## config.mk

```make
export PLATFORM = asap7
export DESIGN_NAME = mem_access_ctrl_flat
export DESIGN_NICKNAME = d
export VERILOG_FILES = /design/src/rtl/lc3b_types.sv /design/src/rtl/mem_access_ctrl_if.sv /design/src/rtl/byte_lane.sv /design/src/rtl/mem_access_ctrl.sv /design/src/flat_wrapper.sv
export SDC_FILE = /design/constraint.sdc
export NUM_CORES = 1
export LEC_CHECK = 0
export BUFFER_PORTS_ARGS = -buffer_cell BUFx2_ASAP7_75t_R
export CORE_MARGIN = 1
export CORE_UTILIZATION = 55
export CORNER = TC
export CTS_CLUSTER_SIZE = 20
export DETAILED_ROUTE_END_ITERATION = 7
export GPL_ROUTABILITY_DRIVEN = 0
export MAX_ROUTING_LAYER = M5
export PLACE_DENSITY_LB_ADDON = 0.05
export RECOVER_POWER = 100
export SLEW_MARGIN = 15
export SYNTH_ARGS = -nofsm -noshare
export SYNTH_HDL_FRONTEND = slang
export SYNTH_HIERARCHICAL = 1
export SYNTH_MINIMUM_KEEP_SIZE = 0
export SYNTH_SLANG_ARGS = --single-unit
```

## constraint.sdc

```tcl
# times in ps, capacitances in fF
create_clock -name clk -period 645 [get_ports clk]
set_input_delay 129 -clock clk [delete_from_list [all_inputs] [get_ports clk]]
set_output_delay 129 -clock clk [all_outputs]
set_load 5 [all_outputs]
```

## src/rtl/lc3b_types.sv

```systemverilog
// -----------------------------------------------------------------------------
// lc3b_types
// Shared types and helpers for the MEM-stage access controller.
//   mac_state_t : controller state encoding (IDLE, PTR, DATA, DONE)
//   mask_w()    : number of byte lanes in a data word
//   ofs_w()     : width of the byte offset inside a data word
// No ports (package).
// -----------------------------------------------------------------------------
package lc3b_types;

    typedef enum logic [1:0] {
        IDLE = 2'd0,
        PTR  = 2'd1,
        DATA = 2'd2,
        DONE = 2'd3
    } mac_state_t;

    function automatic int mask_w(input int width);
        return width / 8;
    endfunction

    function automatic int ofs_w(input int width);
        return $clog2(width / 8);
    endfunction

endpackage

```

## src/rtl/mem_access_ctrl_if.sv

```systemverilog
// -----------------------------------------------------------------------------
// mem_access_ctrl_if
// Bundles the pipeline-side request/response signals and the D-cache bus of the
// MEM-stage access controller.
//   Pipeline side : req_read, req_write, req_indirect, req_byte, req_addr,
//                   req_wdata, flush (to controller); stall, rdata (from it)
//   D-cache side  : mem_address, mem_read, mem_write, mem_byte_enable,
//                   mem_wdata (from controller); mem_rdata, mem_resp (to it)
//   misalign      : present only when MEM_ACCESS_CTRL_MISALIGN_TRAP_EN is defined
// Modports: slave = the controller, master = the surrounding pipeline/cache.
// -----------------------------------------------------------------------------
interface mem_access_ctrl_if #(
    parameter int WIDTH  = 16,
    parameter int ADDR_W = 16
);
    import lc3b_types::*;

    localparam int MASK_W = mask_w(WIDTH);

    logic              req_read;
    logic              req_write;
    logic              req_indirect;
    logic              req_byte;
    logic [ADDR_W-1:0] req_addr;
    logic [WIDTH-1:0]  req_wdata;
    logic              flush;
    logic              stall;
    logic [WIDTH-1:0]  rdata;
`ifdef MEM_ACCESS_CTRL_MISALIGN_TRAP_EN
    logic              misalign;
`endif
    logic [ADDR_W-1:0] mem_address;
    logic              mem_read;
    logic              mem_write;
    logic [MASK_W-1:0] mem_byte_enable;
    logic [WIDTH-1:0]  mem_wdata;
    logic [WIDTH-1:0]  mem_rdata;
    logic              mem_resp;

    modport slave (
        input  req_read, req_write, req_indirect, req_byte, req_addr, req_wdata, flush,
        output stall, rdata,
`ifdef MEM_ACCESS_CTRL_MISALIGN_TRAP_EN
        output misalign,
`endif
        output mem_address, mem_read, mem_write, mem_byte_enable, mem_wdata,
        input  mem_rdata, mem_resp
    );

    modport master (
        output req_read, req_write, req_indirect, req_byte, req_addr, req_wdata, flush,
        input  stall, rdata,
`ifdef MEM_ACCESS_CTRL_MISALIGN_TRAP_EN
        input  misalign,
`endif
        input  mem_address, mem_read, mem_write, mem_byte_enable, mem_wdata,
        output mem_rdata, mem_resp
    );

endinterface

```

## src/rtl/byte_lane.sv

```systemverilog
// -----------------------------------------------------------------------------
// byte_lane
// Byte-lane steering between the pipeline and the D-cache.
//   ofs_i       : byte offset within the word (low address bits)
//   byte_i      : 1 = byte access, 0 = word access
//   active_i    : a cache strobe is asserted this cycle (mask is 0 otherwise)
//   wdata_i     : store data from the pipeline
//   mem_rdata_i : read data from the D-cache
//   mask_o      : byte enables (one-hot for bytes, all ones for words)
//   mem_wdata_o : store data with the low byte replicated to every lane for bytes
//   rdata_o     : load data, selected byte zero-extended for byte loads
// -----------------------------------------------------------------------------
module byte_lane
    import lc3b_types::*;
#(
    parameter  int WIDTH  = 16,
    localparam int MASK_W = mask_w(WIDTH),
    localparam int OFS_W  = ofs_w(WIDTH)
) (
    input  logic [OFS_W-1:0]  ofs_i,
    input  logic              byte_i,
    input  logic              active_i,
    input  logic [WIDTH-1:0]  wdata_i,
    input  logic [WIDTH-1:0]  mem_rdata_i,
    output logic [MASK_W-1:0] mask_o,
    output logic [WIDTH-1:0]  mem_wdata_o,
    output logic [WIDTH-1:0]  rdata_o
);

    always_comb begin
        mask_o = '0;
        if (active_i) begin
            mask_o = byte_i ? (MASK_W'(1) << ofs_i) : '1;
        end
    end

    // The cache picks the lane from the byte enable, so every lane carries the byte.
    assign mem_wdata_o = byte_i ? {MASK_W{wdata_i[7:0]}} : wdata_i;

    always_comb begin
        rdata_o = mem_rdata_i;
        if (byte_i) begin
            rdata_o = {{(WIDTH-8){1'b0}}, mem_rdata_i[{ofs_i, 3'b000} +: 8]};
        end
    end

endmodule

```

## src/rtl/mem_access_ctrl.sv

```systemverilog
// -----------------------------------------------------------------------------
// mem_access_ctrl
// MEM-stage load/store controller: turns one pipeline request (direct or through
// a pointer, byte or word) into one or two D-cache transactions and stalls the
// pipeline until the result is ready.
//   clk   : single clock, rising edge
//   reset : asynchronous, active-high
//   bus   : mem_access_ctrl_if.slave (pipeline request/response + D-cache bus)
// Optional feature: define MEM_ACCESS_CTRL_MISALIGN_TRAP_EN to trap misaligned
// word accesses (no cache access, one-cycle misalign pulse). Without it the low
// address bits of word accesses are forced to zero.
// -----------------------------------------------------------------------------
module mem_access_ctrl
    import lc3b_types::*;
#(
    parameter int WIDTH  = 16,
    parameter int ADDR_W = 16
) (
    input  logic clk,
    input  logic reset,
    mem_access_ctrl_if.slave bus
);

    localparam int OFS_W = ofs_w(WIDTH);

    mac_state_t        state_q;
    logic              read_q, write_q, ind_q, byte_q, abort_q;
    logic              mem_read_q, mem_write_q;
    logic [ADDR_W-1:0] addr_q, ptr_q;
    logic [WIDTH-1:0]  wdata_q, rdata_q;
`ifdef MEM_ACCESS_CTRL_MISALIGN_TRAP_EN
    logic              misalign_q;
`endif

    logic [ADDR_W-1:0] eff_addr;
    logic              word_acc;
    logic [WIDTH-1:0]  lane_rdata;

    function automatic logic [ADDR_W-1:0] word_align(input logic [ADDR_W-1:0] a);
        logic [ADDR_W-1:0] r;
        r = a;
        r[OFS_W-1:0] = '0;
        return r;
    endfunction

`ifdef MEM_ACCESS_CTRL_MISALIGN_TRAP_EN
    function automatic logic is_misaligned(input logic [ADDR_W-1:0] a);
        return |a[OFS_W-1:0];
    endfunction
`endif

    // Request fields are captured in IDLE, so later changes on req_* cannot
    // disturb a transaction already in flight. A flush only sets abort_q; the
    // cache strobe stays up until its response so no cache request is orphaned.
    always_ff @(posedge clk or posedge reset) begin
        if (reset) begin
            state_q     <= IDLE;
            read_q      <= 1'b0;
            write_q     <= 1'b0;
            ind_q       <= 1'b0;
            byte_q      <= 1'b0;
            abort_q     <= 1'b0;
            mem_read_q  <= 1'b0;
            mem_write_q <= 1'b0;
            addr_q      <= '0;
            ptr_q       <= '0;
            wdata_q     <= '0;
            rdata_q     <= '0;
`ifdef MEM_ACCESS_CTRL_MISALIGN_TRAP_EN
            misalign_q  <= 1'b0;
`endif
        end else begin
            case (state_q)
                IDLE: begin
                    if ((bus.req_read | bus.req_write) & ~bus.flush) begin
                        read_q  <= bus.req_read;
                        write_q <= bus.req_write;
                        ind_q   <= bus.req_indirect;
                        byte_q  <= bus.req_byte;
                        addr_q  <= bus.req_addr;
                        wdata_q <= bus.req_wdata;
                        abort_q <= 1'b0;
                        if (bus.req_indirect) begin
                            state_q    <= PTR;
                            mem_read_q <= 1'b1;
                        end
`ifdef MEM_ACCESS_CTRL_MISALIGN_TRAP_EN
                        else if (!bus.req_byte && is_misaligned(bus.req_addr)) begin
                            state_q    <= DONE;
                            misalign_q <= 1'b1;
                        end
`endif
                        else begin
                            state_q     <= DATA;
                            mem_read_q  <= bus.req_read;
                            mem_write_q <= bus.req_write;
                        end
                    end
                end
                PTR: begin
                    if (bus.flush) abort_q <= 1'b1;
                    if (bus.mem_resp) begin
                        ptr_q      <= bus.mem_rdata[ADDR_W-1:0];
                        mem_read_q <= 1'b0;
                        if (abort_q | bus.flush) begin
                            state_q <= IDLE;
                            abort_q <= 1'b0;
                        end
`ifdef MEM_ACCESS_CTRL_MISALIGN_TRAP_EN
                        else if (!byte_q && is_misaligned(bus.mem_rdata[ADDR_W-1:0])) begin
                            state_q    <= DONE;
                            misalign_q <= 1'b1;
                        end
`endif
                        else begin
                            state_q     <= DATA;
                            mem_read_q  <= read_q;
                            mem_write_q <= write_q;
                        end
                    end
                end
                DATA: begin
                    if (bus.flush) abort_q <= 1'b1;
                    if (bus.mem_resp) begin
                        mem_read_q  <= 1'b0;
                        mem_write_q <= 1'b0;
                        if (abort_q | bus.flush) begin
                            state_q <= IDLE;
                            abort_q <= 1'b0;
                        end else begin
                            state_q <= DONE;
                            if (read_q) rdata_q <= lane_rdata;
                        end
                    end
                end
                DONE: begin
                    state_q <= IDLE;
`ifdef MEM_ACCESS_CTRL_MISALIGN_TRAP_EN
                    misalign_q <= 1'b0;
`endif
                end
                default: state_q <= IDLE;
            endcase
        end
    end

    // The pointer fetch is always a full word; only the DATA phase of a byte
    // access keeps the low address bits.
    always_comb begin
        eff_addr = (state_q == DATA && ind_q) ? ptr_q : addr_q;
        word_acc = (state_q != DATA) | ~byte_q;
    end

    byte_lane #(.WIDTH(WIDTH)) u_byte_lane (
        .ofs_i       (eff_addr[OFS_W-1:0]),
        .byte_i      (byte_q & (state_q == DATA)),
        .active_i    (mem_read_q | mem_write_q),
        .wdata_i     (wdata_q),
        .mem_rdata_i (bus.mem_rdata),
        .mask_o      (bus.mem_byte_enable),
        .mem_wdata_o (bus.mem_wdata),
        .rdata_o     (lane_rdata)
    );

    assign bus.mem_address = word_acc ? word_align(eff_addr) : eff_addr;
    assign bus.mem_read    = mem_read_q;
    assign bus.mem_write   = mem_write_q;
    assign bus.rdata       = rdata_q;
    assign bus.stall       = (bus.req_read | bus.req_write) & (state_q != DONE)
                             & ~bus.flush & ~reset;
`ifdef MEM_ACCESS_CTRL_MISALIGN_TRAP_EN
    assign bus.misalign    = misalign_q;
`endif

endmodule

```

## src/flat_wrapper.sv

```systemverilog
// flat-port wrapper written by rule: the top's interface ports become plain ports
module mem_access_ctrl_flat import lc3b_types::*;
#(
    parameter int WIDTH  = 16,
    parameter int ADDR_W = 16
)
  (clk, reset, bus_req_read, bus_req_write, bus_req_indirect, bus_req_byte, bus_req_addr, bus_req_wdata, bus_flush, bus_stall, bus_rdata, bus_mem_address, bus_mem_read, bus_mem_write, bus_mem_byte_enable, bus_mem_wdata, bus_mem_rdata, bus_mem_resp);
  mem_access_ctrl_if #(.WIDTH(WIDTH), .ADDR_W(ADDR_W)) bus_i ();
  input  logic clk;
  input  logic reset;
  input wire logic [$bits(bus_i.req_read)-1:0] bus_req_read;
  input wire logic [$bits(bus_i.req_write)-1:0] bus_req_write;
  input wire logic [$bits(bus_i.req_indirect)-1:0] bus_req_indirect;
  input wire logic [$bits(bus_i.req_byte)-1:0] bus_req_byte;
  input wire logic [$bits(bus_i.req_addr)-1:0] bus_req_addr;
  input wire logic [$bits(bus_i.req_wdata)-1:0] bus_req_wdata;
  input wire logic [$bits(bus_i.flush)-1:0] bus_flush;
  output wire logic [$bits(bus_i.stall)-1:0] bus_stall;
  output wire logic [$bits(bus_i.rdata)-1:0] bus_rdata;
  output wire logic [$bits(bus_i.mem_address)-1:0] bus_mem_address;
  output wire logic [$bits(bus_i.mem_read)-1:0] bus_mem_read;
  output wire logic [$bits(bus_i.mem_write)-1:0] bus_mem_write;
  output wire logic [$bits(bus_i.mem_byte_enable)-1:0] bus_mem_byte_enable;
  output wire logic [$bits(bus_i.mem_wdata)-1:0] bus_mem_wdata;
  input wire logic [$bits(bus_i.mem_rdata)-1:0] bus_mem_rdata;
  input wire logic [$bits(bus_i.mem_resp)-1:0] bus_mem_resp;
  assign bus_i.req_read = bus_req_read;
  assign bus_i.req_write = bus_req_write;
  assign bus_i.req_indirect = bus_req_indirect;
  assign bus_i.req_byte = bus_req_byte;
  assign bus_i.req_addr = bus_req_addr;
  assign bus_i.req_wdata = bus_req_wdata;
  assign bus_i.flush = bus_flush;
  assign bus_stall = bus_i.stall;
  assign bus_rdata = bus_i.rdata;
  assign bus_mem_address = bus_i.mem_address;
  assign bus_mem_read = bus_i.mem_read;
  assign bus_mem_write = bus_i.mem_write;
  assign bus_mem_byte_enable = bus_i.mem_byte_enable;
  assign bus_mem_wdata = bus_i.mem_wdata;
  assign bus_i.mem_rdata = bus_mem_rdata;
  assign bus_i.mem_resp = bus_mem_resp;
  mem_access_ctrl #(.WIDTH(WIDTH), .ADDR_W(ADDR_W)) u_core (.clk(clk), .reset(reset), .bus(bus_i));
endmodule
```

* Yosys cells after proc, flatten, opt, wreduce, memory -nomap -nowiden
Index checks and enable logic that the tools add are counted.
Widths: inputs -> output; s select.
** Storage, ports and cells
- Input port bits :: 56
- Memories :: 0
- Latch bits :: 0
- Bits in writable memories :: 0
- Register bits after elaboration :: 73
- Logic and storage cells :: 78
- Output and inout port bits :: 53
- ROM bits :: 0
** Operators by class
- Bitwise operators :: 13
- Reduce and logical (&&, ||, !) cells :: 12
- Eq/ne operators :: 10
- Div/mod/pow operators :: 0
- Mux-type cells :: 29
- $mul :: 0
- Shift operators :: 2
- Add/subtract/negate cells :: 0
- $lt $le $gt $ge :: 0
** Operator list (count)
- $mux 16 :: 3
- $mux 2 :: 8
- $shiftx 16x5->8 :: 1
- $mux 1 :: 14
- $ne 2x2->1 const B :: 6
- $pmux 2 s4 :: 1
- $reduce_and 4->1 :: 2
- $pmux 1 s3 :: 2
- $reduce_and 2->1 :: 3
- $reduce_and 6->1 :: 1
- $and 1x1->1 :: 5
- $eq 2x2->1 const B :: 2
- $not 1->1 :: 4
- $or 1x1->1 :: 4
- $reduce_and 3->1 :: 1
- $reduce_bool 3->1 :: 1
- $eq 2x1->1 const B :: 1
- $logic_not 2->1 :: 1
- $ne 2x1->1 const B :: 1
- $pmux 1 s2 :: 1
- $reduce_bool 2->1 :: 1
- $reduce_or 2->1 :: 1
- $shl 1x1->2 const A :: 1
- $logic_and 1x1->1 :: 1

* Depth between registers and ports, before layout
Gate-level depths: netlist of run 1.
- Depth in word-level cells :: 6
- Depth in mapped cells :: 9
- Mapped depth without buffers :: 7

* Hierarchy
The synthesis of run 1 kept the hierarchy.
** By module, submodules not included
- mem_access_ctrl :: seq. area each 27.673 µm², area an instance 54.704 µm², cells an instance 381, instances 1
- byte_lane :: seq. area each 0.000 µm², area an instance 5.570 µm², cells an instance 56, instances 1

* Worst setup path before layout of run 1
No wires, ideal clock.
- Path kind :: input to output
- Start point :: input port reset
- End point :: output port bus_stall
- Stages :: 2
- Setup slack :: 76.3 ps
- Data required time :: 516.0 ps
- Data arrival time :: 439.7 ps
- Path buffers :: 0
- Cell sequence :: INVx1 OA211x2
** Between the ends
- Cells in the longest elaborated chain, start to end :: 2
** Ends and longest elaborated chain
- start, declared :: RTL line flat_wrapper.sv:10 : input logic reset;
- $not 1->1 :: RTL line mem_access_ctrl.sv:170 : & ~bus.flush & ~reset;
- $and 1x1->1 :: RTL line mem_access_ctrl.sv:170
- end, declared :: RTL line flat_wrapper.sv:18 : output wire logic [$bits(bus_i.stall)-1:0] bus_stall;
No other way between the ends.

* Worst setup path in the final report of run 1
- Start point :: register u_core.state_q[0]
- End point :: output port bus_mem_wdata[12]
** Between the ends
- Cells in the longest elaborated chain, start to end :: 3
** Ends and longest elaborated chain
- start, declared :: RTL line mem_access_ctrl.sv:26 : mac_state_t state_q;
- start signal, assigned :: RTL line mem_access_ctrl.sv:57 : state_q <= IDLE;
- start signal, assigned :: RTL line mem_access_ctrl.sv:84 : state_q <= PTR;
- start signal, assigned :: RTL line mem_access_ctrl.sv:94 : state_q <= DATA;
- $eq 2x2->1 :: RTL line mem_access_ctrl.sv:156 : .byte_i (byte_q & (state_q == DATA)),
- $and 1x1->1 :: RTL line mem_access_ctrl.sv:156
- $mux 16 :: RTL line byte_lane.sv:38 : assign mem_wdata_o = byte_i ? {MASK_W{wdata_i[7:0]}} : wdata_i;
- end, declared :: RTL line flat_wrapper.sv:24 : output wire logic [$bits(bus_i.mem_wdata)-1:0] bus_mem_wdata;
No other way between the ends.

==> results of run 1 <==
## layout make-up
cell class / instances / area, um^2 / area share, %
inverter: 63 / 2.83 / 4.04
multi-input combinational: 254 / 24.8 / 35.5
sequential: 73 / 27.7 / 39.5
tie: 73 / 3.19 / 4.56
clock buffer: 14 / 1.15 / 1.65
tap: 76 / 2.22 / 3.17
timing repair buffer: 111 / 8.09 / 11.6
## state kept, by name, indices dropped and copies added (netlist names), 2 cells and up
signal,cells
u_core/addr_q,16
u_core/bus.rdata,16
u_core/ptr_q,16
u_core/state_q,2
u_core/wdata_q,16
## cell families (layout without fill, tap and decap cells)
logic type / count (synthesis) / after routing / share of synthesized area [%]
simple gates: 121 / 121 / 19.1
xor+xnor: 1 / 1 / 0.290
compound gates: 132 / 132 / 22.3
flops: 73 / 73 / 45.9
other cells: 1 / 73 / 0.0726
buf+inv: 109 / 188 / 12.4
## through the flow
stage	hold slack [ps]	power (mW)	instances	util [%]	area, um^2
after floorplan	61.7	0.697	509	-	63.4
after global placement	64.2	0.742	650	64.7	69.2
after detailed placement	64.5	0.746	650	64.7	69.2
after CTS	62.9	0.813	664	65.8	70.3
after global routing	66.1	0.836	664	65.4	70.0
final	63.3	0.807	664	65.4	70.0
## layout by cell type, fill, tap and decap left out, types with 2 or more instances in the layout
| cell | n |
|---|---|
| BUFx2_ASAP7_75t_R | 124 |
| DFFASRHQNx1_ASAP7_75t_R | 73 |
| OR2x2_ASAP7_75t_R | 36 |
| NAND3x1_ASAP7_75t_R | 2 |
| OR3x1_ASAP7_75t_R | 2 |
| AO32x1_ASAP7_75t_R | 3 |
| OA211x2_ASAP7_75t_R | 4 |
| INVx1_ASAP7_75t_R | 61 |
| AND2x4_ASAP7_75t_R | 3 |
| AND2x2_ASAP7_75t_R | 20 |
| NOR2x1_ASAP7_75t_R | 2 |
| AO21x1_ASAP7_75t_R | 26 |
| TIEHIx1_ASAP7_75t_R | 73 |
| NAND2x1_ASAP7_75t_R | 38 |
| AND3x1_ASAP7_75t_R | 13 |
| AO21x2_ASAP7_75t_R | 10 |
| OA21x2_ASAP7_75t_R | 86 |
## routing by layer
metal	wire (um)	share of wire (%)	up-vias	global-route usage (%)
M1	-	-	1594	-
M5	55	4.6	0	3.14
M7	0	0	-	-
M6	0	0	0	-
M4	111	9.2	61	2.98
M3	556	46	256	18.7
M2	482	40	2304	23.6
## worst max-delay path by stage
stage,cells past startpoint,from,slack [ps],end
after floorplan,2,reset,76,bus_stall
after global placement,4,u_core/state_q[0]$_DFFE_PP0P_,186,bus_mem_wdata[13]
after detailed placement,4,u_core/state_q[0]$_DFFE_PP0P_,183,bus_mem_wdata[12]
after CTS,4,u_core/state_q[0]$_DFFE_PP0P_,105,bus_mem_wdata[12]
after global routing,4,u_core/state_q[0]$_DFFE_PP0P_,47,bus_mem_wdata[12]
final,4,u_core/state_q[0]$_DFFE_PP0P_,68,bus_mem_wdata[12]
## worst reg2reg max path: cells and delay by family, from the launching register on
family,cells,stage delay [ps]
AO/OA/AOI/OAI,1,24
buffers and inverters,1,94
flip-flops,1,113
AND/OR/NAND/NOR,2,147
## power groups by stage
stage | logic, mW | clock network, mW | registers, mW
2_1_floorplan | 0.429 | 0 | 0.268
3_3_place_gp | 0.469 | 0 | 0.272
3_5_place_dp | 0.473 | 0 | 0.273
4_1_cts | 0.475 | 0.0702 | 0.268
5_1_grt | 0.490 | 0.0749 | 0.271
6_report | 0.469 | 0.0695 | 0.268
==> run metrics, run 1 <==
final worst-path cycle share=between 80 and 90%; Fmax achieved=1730 MHz; most frequent cell after synthesis=OA21x2_ASAP7_75t_R; number of nets with antenna violations after routing=0; routed length per instance=~1.8 um; die height=around 12 um; leakage power=48.3 nW; switching power of the nets=0.336 mW; clock sink total=between 70 and 80; largest net degree at the start of global routing=74; CP Data Arrival Time=around 450 ps; clock-pin transition on the worst setup and hold timing paths=32 ps; pre-CTS worst setup slack=183 ps; setup TNS=0 ps; most common flop cell mapped by yosys=DFFASRHQNx1_ASAP7_75t_R; sequential share of power=about a third; GRT Total Usage=about an eighth; worst reg2reg setup slack=around 260 ps; core footprint=~110 um^2; setup clock skew after layout=a little over 5 ps; WHS Endpoint=u_core/bus.mem_write$_DFFE_PP0P_; die width=roughly 12 um; reg-to-reg startpoint=u_core/state_q[0]$_DFFE_PP0P_; Power Dens Cells=approximately 12000 nW/um^2; number of buffers added to fix hold violations after cts=0; share of async-settable or async-resettable flops after synthesis=100%; count of buffers inserted at the top-level ports=approximately 110; most common library cells after synthesis=OA21x2_ASAP7_75t_R, DFFASRHQNx1_ASAP7_75t_R, INVx1_ASAP7_75t_R; nature of the critical path startpoint=flip-flop; aggregate global routing overflow=0; HP Class=reg2reg; max-slew violation total from the final report=74; number of nets at the end of the flow=about 640; mapped cell area=60.3 um^2; number of primary I/O pins=109; endpoint kind of the worst setup timing path=output pin; run status=finished with violations; worst supply voltage drop on vdd=between 5 and 6 mV; Internal=0.471 mW; reg-to-reg endpoint=u_core/bus.rdata[9]$_DFFE_PP0P_; critical path's top delay family=buffers and inverters; final period demand of the worst path=about 580 ps; fraction of synthesized cell area taken by the top area cell type=a little under half; insertion delay of the later-clocked pin in the worst-skew pair=between 60 and 70 ps; list of cells traversed by the critical path=AND3x1, INVx1, AO21x2, BUFx2; sw frac=41.6%; worst stage delay on the critical path=between 100 and 150 ps; CTS HTree Levels=3; first-pass GRT wire length=~1900 um; via count of the first global-routing pass=4049; standard-cell row count=38; initial standard-cell utilization of the core=between 50% and 60%; worst-path maximum fanout=19; unrepaired setup endpoints after global routing=false; clock share of power=between 8 and 9%; worst slew pin tran=between 300 and 400 ps; logic gate share of total power=between 50 and 60%; top cells by area in the synthesized netlist=DFFASRHQNx1_ASAP7_75t_R, OA21x2_ASAP7_75t_R, NAND2x1_ASAP7_75t_R, OR2x2_ASAP7_75t_R, INVx1_ASAP7_75t_R; max cap viols=0; failing checks=slew limit; Diodes inserted=0; source of the worst hold timing path=u_core/bus.mem_write$_DFFE_PP0P_; number of instances resized during post-cts repair=0; number of endpoints with negative hold slack in the final report=0; CP bufs+invs=2; setup violation total in the final timing report=0; number of design-rule violations left by the first detailed-router iteration=150; classification of the worst setup path=reg2out; first-pass iteration count of the detailed router=4; top cell type by total area after synthesis=DFFASRHQNx1_ASAP7_75t_R; Yosys Warn Count=34; Vias/cell=~6.3; post-synth cell types=35; Die Outline Area=roughly 160 um^2; post-layout worst setup margin=68.2 ps; required time of the critical path=516 ps; critical-path cell with the highest stage delay=DFFASRHQNx1_ASAP7_75t_R; Filler Cells Inserted=slightly above 600; Inserted Clock Buffers=9; final HPWL from detailed placement=a little under 900 um; worst hold path stage count=1; DRT Wirelength=around 1200 um; Area growth syn-to-layout=16.1%; share of layout cells above drive strength 1=between 40% and 50%; Post-CTS Setup Bufs=0; Max transition margin=-4.30%; number of standard cells after synthesis=approximately 440; number of synthesized register bits=73; FF-to-FF path depth=4; portion of the post-synthesis area used by sequential elements=between 40% and 50%; average cell area after synthesis=between 0.1 and 0.15 um^2; TritonCTS clock tree=built; DRC violations left=0; CTS root buffer=BUFx2_ASAP7_75t_R; overall via count from detail_route=roughly 4200; Max Buffers Root-to-Sink=2
Power figures use the tool's default switching activity.
==> run 2: changes to the inputs <==
- ABC_AREA: default -> 1
- SKIP_LAST_GASP: default -> 1
==> run 2 against run 1 <==
The flow still finishes with violations (slew limit). Maximum frequency is 3.4% higher. Synthesized cell count is 1.8% higher. Sequential share of layout area decreased by 0.99 points. Sequential power increased by 2%. First-iteration DRC count down 64%. Clock power is 29% higher. Critical path type unchanged.
==> run metrics, run 2 <==
post-synth cell types=28 (-20%); aggregate global routing overflow=0 (unchanged); DRC violations left=0 (unchanged); share of async-settable or async-resettable flops after synthesis=100% (unchanged); insertion delay of the later-clocked pin in the worst-skew pair=65 ps (+2 ps); largest net degree at the start of global routing=74 (unchanged); synthesized-area fraction occupied by and/or/nand/nor cells=22.1% (+3.1 points); overall via count from detail_route=4175 (-0.95%); setup violation total in the final timing report=0 (unchanged); worst hold path stage count=2 (+1); Inserted Clock Buffers=9 (unchanged); DRT Wirelength=1150 um (-4.2%); number of nets with antenna violations after routing=0 (unchanged); fraction of synthesized cell area taken by the top area cell type=45.1% (-0.82 points); number of design-rule violations left by the first detailed-router iteration=54 (-64%); reg-to-reg endpoint=u_core/addr_q[3]$_DFFE_PP0P_; first-pass iteration count of the detailed router=3 (-1); most common library cells after synthesis=DFFASRHQNx1_ASAP7_75t_R, NOR2x1_ASAP7_75t_R, INVx1_ASAP7_75t_R; CTS root buffer=BUFx2_ASAP7_75t_R; setup clock skew after layout=6.55 ps (+1.40 ps); worst supply voltage drop on vdd=4.54 mV (-11%); endpoint kind of the worst setup timing path=output pin; pre-CTS worst setup slack=161 ps (-21.9 ps); via count of the first global-routing pass=3855 (-4.8%); Post-CTS Setup Bufs=0 (unchanged); Power Dens Cells=11400 nW/um^2 (-1.4%); number of standard cells after synthesis=445 (+1.8%); WHS Endpoint=u_core/bus.rdata[1]$_DFFE_PP0P_; FF-to-FF path depth=5 (+1); CP Data Arrival Time=429 ps (-19 ps); worst-path maximum fanout=21 (+2); clock-pin transition on the worst setup and hold timing paths=36 ps (+4 ps); share of layout cells above drive strength 1=30.5% (-19 points); HP Class=reg2reg; dominant combinational cell family by area after synthesis=simple AND/OR/NAND/NOR gates; setup TNS=0 ps (unchanged); top cell type by total area after synthesis=DFFASRHQNx1_ASAP7_75t_R; initial standard-cell utilization of the core=56.8% (+0.43 points); unrepaired setup endpoints after global routing=false; required time of the critical path=516 ps (about the same); leading cell types in the layout, fill and taps excluded=BUFx2_ASAP7_75t_R, DFFASRHQNx1_ASAP7_75t_R, TIEHIx1_ASAP7_75t_R; failing checks=slew limit; Fmax achieved=1790 MHz (+3.4%); worst reg2reg setup slack=227 ps (-36 ps); standard-cell row count=38 (unchanged); Max transition margin=-8.60% (-4.3 points); routed length per instance=1.71 um (-5.9%); top cells by area in the synthesized netlist=DFFASRHQNx1_ASAP7_75t_R, NOR2x1_ASAP7_75t_R, OAI21x1_ASAP7_75t_R, AO21x1_ASAP7_75t_R, AO21x2_ASAP7_75t_R; core footprint=108 um^2 (+1.0%); post-layout worst setup margin=87.4 ps (+19.2 ps); reg-to-reg startpoint=u_core/state_q[0]$_DFFE_PP0P_; number of synthesized register bits=73 (unchanged); Adder-Cell Fraction of Synth Area=0% (unchanged); number of buffers added to fix hold violations after cts=0 (unchanged); leakage power=45.2 nW (-6.4%); final worst-path cycle share=86.4% (-3.0 points); nature of the critical path startpoint=flip-flop; Max Buffers Root-to-Sink=2 (unchanged); CTS HTree Levels=3 (unchanged); Yosys Warn Count=34 (unchanged); die width=12.6 um (+0.75%); Diodes inserted=0 (unchanged); Vias/cell=6.18 (-2.7%); worst slew pin tran=348 ps (+13.8 ps); TritonCTS clock tree=built; synthesized-area fraction occupied by xor and xnor cells=0.261% (-0.029 points); die height=12.6 um (+0.75%); average cell area after synthesis=0.138 um^2 (about the same); number of instances resized during post-cts repair=0 (unchanged); mapped cell area=61.4 um^2 (+1.8%); share of the synthesized area in compound gates (AO/OA/AOI/OAI)=19.7% (-2.5 points); count of buffers inserted at the top-level ports=108 (unchanged); first-pass GRT wire length=1870 um (-3.4%); Area growth syn-to-layout=16.9%; most frequent cell after synthesis=DFFASRHQNx1_ASAP7_75t_R; smallest hold slack=67.3 ps (+3.95 ps); source of the worst hold timing path=u_core/bus.rdata[1]$_DFFE_PP0P_; number of nets at the end of the flow=651 (+1.6%); portion of the post-synthesis area used by sequential elements=45.1% (-0.82 points); classification of the worst setup path=reg2out; number of endpoints with negative hold slack in the final report=0 (unchanged); number of primary I/O pins=109 (unchanged); max cap viols=0 (unchanged); max-slew violation total from the final report=73 (-1.4%); clock sink total=73 (unchanged); most common flop cell mapped by yosys=DFFASRHQNx1_ASAP7_75t_R; GRT Total Usage=11.7% (-1.0 points); leading cell type in the layout, fill and taps excluded=BUFx2_ASAP7_75t_R; Die Outline Area=158 um^2 (+1.5%); final HPWL from detailed placement=877 um (-0.19%); final period demand of the worst path=558 ps (-19.2 ps); run status=finished with violations
[run 2: cell types whose count changed after synthesis, sizes merged, moves of 35 or more]
cell   delta
OA21     -83
NOR2     +61
OAI21    +38
OR2      -36
AO21     +35
[run 2: cells by family (layout without fill, tap and decap cells)]
kind of cell              after synthesis  in the layout
DFF                                    73             73
buffers and inverters                 109            192
other                                   1             73
xor gates and xnor gates                1              1
and+or+nand+nor                       143            143
AOI/OAI and AO/OA                     118            118
[run 2: critical path, cell delays in order, from the launching register on]
cell and delay (ps):
DFFASRHQNx1_ASAP7_75t_R 92, NAND2x2_ASAP7_75t_R 63, NOR2x1_ASAP7_75t_R 30, OAI21x1_ASAP7_75t_R 69, INVx3_ASAP7_75t_R 40, OA21x2_ASAP7_75t_R 36, BUFx2_ASAP7_75t_R 28
[run 2: layout make-up]
cell class	count	area (um^2)
tap	76	2.22
inverter	61	2.86
timing repair buffer	115	8.38
sequential	73	27.7
multi-input combinational	262	25.7
clock inverter	2	0.190
tie	73	3.19
clock buffer	14	1.52
fill	638	36.3
[run 2: per-layer routing]
layer	up-vias	wire length [um]	GRT usage (%)
M7	-	0	-
M5	0	81	4.71
M4	85	83	2.27
M2	2248	442	20.9
M6	0	0	-
M3	224	547	16.9
M1	1618	-	-
[run 2: worst max path at each step]
stage / slack (ps) / end / depth (start not counted) / start
floorplan: 82 / bus_stall / 2 / reset
global placement: 170 / bus_mem_byte_enable[0] / 6 / u_core/state_q[0]$_DFFE_PP0P_
detailed placement: 161 / bus_mem_byte_enable[0] / 6 / u_core/state_q[0]$_DFFE_PP0P_
CTS: 84 / bus_mem_byte_enable[0] / 6 / u_core/state_q[0]$_DFFE_PP0P_
global route: 67 / bus_mem_byte_enable[0] / 6 / u_core/state_q[0]$_DFFE_PP0P_
finish: 87 / bus_mem_byte_enable[0] / 6 / u_core/state_q[0]$_DFFE_PP0P_
[run 2: stage by stage]
| stage | std cells | power (mW) | util [%] | cell area (um^2) |
|---|---|---|---|---|
| 2_1_floorplan | 517 | 0.691 | - | 64.5 |
| 3_3_place_gp | 658 | 0.728 | 64.9 | 70.1 |
| 3_5_place_dp | 658 | 0.734 | 64.9 | 70.1 |
| 4_1_cts | 674 | 0.821 | 66.5 | 71.9 |
| 5_1_grt | 676 | 0.846 | 66.4 | 71.8 |
| 6_report | 676 | 0.816 | 66.4 | 71.8 |
[run 2: power breakdown]
group	internal [mW]	leakage [nW]	total (mW)	switching, mW
sequential	0.222	12.4	0.273	0.0509
clock	0.0417	2.07	0.0899	0.0482
combinational	0.177	30.8	0.453	0.276
==> run 3: changes to the inputs <==
--- a/constraint.sdc
+++ b/constraint.sdc
@@ -4,2 +4,2 @@
 set_output_delay 129 -clock clk [all_outputs]
-set_load 5 [all_outputs]
+set_load 1 [all_outputs]
==> run 3 against run 2 <==
The run still ends with slew limit unresolved. Combinational power shrank 19%. Worst hold slack improved by 0.31 ps. Register-to-register slack worse by 4 ps. Critical endpoint unchanged. Largest cell class unchanged. Largest power group unchanged.
==> run metrics, run 3 (same netlist as run 2, synthesis figures left out) <==
share of layout cells above drive strength 1=30.2% (-0.28 points); required time of the critical path=516 ps (about the same); WHS Endpoint=u_core/bus.rdata[1]$_DFFE_PP0P_; worst hold path stage count=2 (unchanged); number of nets at the end of the flow=651 (unchanged); classification of the worst setup path=reg2out; setup clock skew after layout=6.21 ps (-0.344 ps); leading cell type in the layout, fill and taps excluded=BUFx2_ASAP7_75t_R; number of nets with antenna violations after routing=0 (unchanged); Die Outline Area=158 um^2 (unchanged); routed length per instance=1.73 um (+1.1%); CTS HTree Levels=3 (unchanged); number of endpoints with negative hold slack in the final report=0 (unchanged); unrepaired setup endpoints after global routing=false; CTS root buffer=BUFx2_ASAP7_75t_R; placed cell areas=70.1 um^2 (unchanged); failing checks=slew limit; Power Dens Cells=10000 nW/um^2 (-12%); worst slew pin tran=348 ps (+0.891 ps); final design area excluding fillers=71.4 um^2 (-0.45%); Max Buffers Root-to-Sink=2 (unchanged); final HPWL from detailed placement=880 um (+0.33%); standard-cell row count=38 (unchanged); CP Data Arrival Time=452 ps (+23 ps); leading cell types in the layout, fill and taps excluded=BUFx2_ASAP7_75t_R, DFFASRHQNx1_ASAP7_75t_R, TIEHIx1_ASAP7_75t_R; max cap viols=0 (unchanged); number of buffers added to fix hold violations after cts=0 (unchanged); clock-pin transition on the worst setup and hold timing paths=38 ps (about the same); die width=12.6 um (unchanged); reg-to-reg endpoint=u_core/addr_q[5]$_DFFE_PP0P_; first-pass iteration count of the detailed router=4 (+1); M4 Wirelength=88 um (+6.0%); Fmax achieved=1720 MHz (-4.0%); Vias/cell=6.20 (+0.46%); via count of the first global-routing pass=3953 (+2.5%); list of cells traversed by the critical path=NAND2x2, NOR2x1, OAI21x1, INVx1, OA21x2, BUFx2; max-slew violation total from the final report=147 (+100%); nature of the critical path startpoint=flip-flop; reg-to-reg startpoint=u_core/state_q[0]$_DFFE_PP0P_; first-pass GRT wire length=1890 um (+1.2%); worst-path maximum fanout=21 (unchanged); core footprint=108 um^2 (unchanged); final core area utilization=66.1% (-0.30 points); critical-path cell with the highest stage delay=DFFASRHQNx1_ASAP7_75t_R; overall via count from detail_route=4188 (+0.31%); die height=12.6 um (unchanged); Diodes inserted=0 (unchanged); number of instances resized during post-cts repair=0 (unchanged); M2 layer wirelength in the final routing=440 um (-0.45%); routed length on M3=569 um (+4.0%); worst reg2reg setup slack=223 ps (-4 ps); leakage power=44.7 nW (-1.2%); DRC violations left=0 (unchanged); insertion delay of the later-clocked pin in the worst-skew pair=65 ps (about the same); count of buffers inserted at the top-level ports=108 (unchanged); final worst-path cycle share=90.0% (+3.6 points); endpoint kind of the worst setup timing path=output pin; worst stage delay on the critical path=92 ps (about the same); initial standard-cell utilization of the core=56.8% (unchanged); clock sink total=73 (unchanged); HP Class=reg2reg; final period demand of the worst path=581 ps (+23.1 ps); Filler Cells Inserted=609 (-4.5%); number of primary I/O pins=109 (unchanged); FF-to-FF path depth=6 (+1); number of design-rule violations left by the first detailed-router iteration=59 (+9.3%); worst supply voltage drop on vdd=3.99 mV (-12%); aggregate global routing overflow=0 (unchanged); setup TNS=0 ps (unchanged); DRT Wirelength=1170 um (+0.95%); source of the worst hold timing path=u_core/bus.rdata[1]$_DFFE_PP0P_; Post-CTS Setup Bufs=0 (unchanged); Inserted Clock Buffers=9 (unchanged); Max transition margin=-8.88% (-0.28 points); GRT Total Usage=11.8% (+0.066 points); Area growth syn-to-layout=16.4%; setup violation total in the final timing report=0 (unchanged); run status=finished with violations; largest net degree at the start of global routing=74 (unchanged); TritonCTS clock tree=built
run 3: layout make-up:
| class | instances | area (um^2) | share of cell area [%] |
|---|---|---|---|
| sequential | 73 | 27.7 | 38.7 |
| clock inverter | 4 | 0.321 | 0.449 |
| clock buffer | 11 | 1.04 | 1.45 |
| timing repair buffer | 115 | 8.38 | 11.7 |
| multi-input combinational | 262 | 25.8 | 36.1 |
| tie | 73 | 3.19 | 4.47 |
| inverter | 61 | 2.83 | 3.96 |
| tap | 76 | 2.22 | 3.10 |
run 3: where the power goes:
| group | internal, mW | switching [mW] | total (mW) |
|---|---|---|---|
| registers | 0.222 | 0.0516 | 0.274 |
| logic | 0.175 | 0.190 | 0.365 |
| clock network | 0.0285 | 0.0477 | 0.0762 |
| total | 0.425 | 0.290 | 0.715 |
run 3: stage by stage:
stage	hold WS, ps	power [mW]	std cells	setup slack, ps
final	67.6	0.715	675	64.3
after global routing	65.7	0.745	675	41.2
after CTS	68.1	0.721	673	92.1
after detailed placement	70.4	0.647	658	170
after global placement	70.0	0.641	658	178
after floorplan	71.7	0.605	517	101
run 3: worst max-delay path by stage:
stage / from / endpoint / slack, ps / cells after the start
2_1_floorplan: reset / bus_stall / 101 / 2
3_3_place_gp: u_core/state_q[0]$_DFFE_PP0P_ / bus_mem_byte_enable[0] / 178 / 6
3_5_place_dp: u_core/state_q[0]$_DFFE_PP0P_ / bus_mem_byte_enable[0] / 170 / 6
4_1_cts: u_core/state_q[0]$_DFFE_PP0P_ / bus_mem_byte_enable[0] / 92 / 6
5_1_grt: u_core/state_q[0]$_DFFE_PP0P_ / bus_mem_byte_enable[0] / 41 / 6
6_report: u_core/state_q[0]$_DFFE_PP0P_ / bus_mem_byte_enable[0] / 64 / 6
run 3: layer usage:
layer  part of all wire, %  GRT usage, %  vias to the layer above
M2                      38          20.0                     2245
M5                     5.7          4.33                        0
M4                     7.6          2.81                       78
M3                      49          17.7                      248
M1                       -             -                     1617
M7                       0             -                        -
M6                       0             -                        0
run 3: worst max-delay path: cells and delay by family (launching register included):
kind,cells,cell delay (ps)
AOI/OAI and AO/OA,2,107
buffers and inverters,2,89
DFF,1,92
and+or+nand+nor,2,93
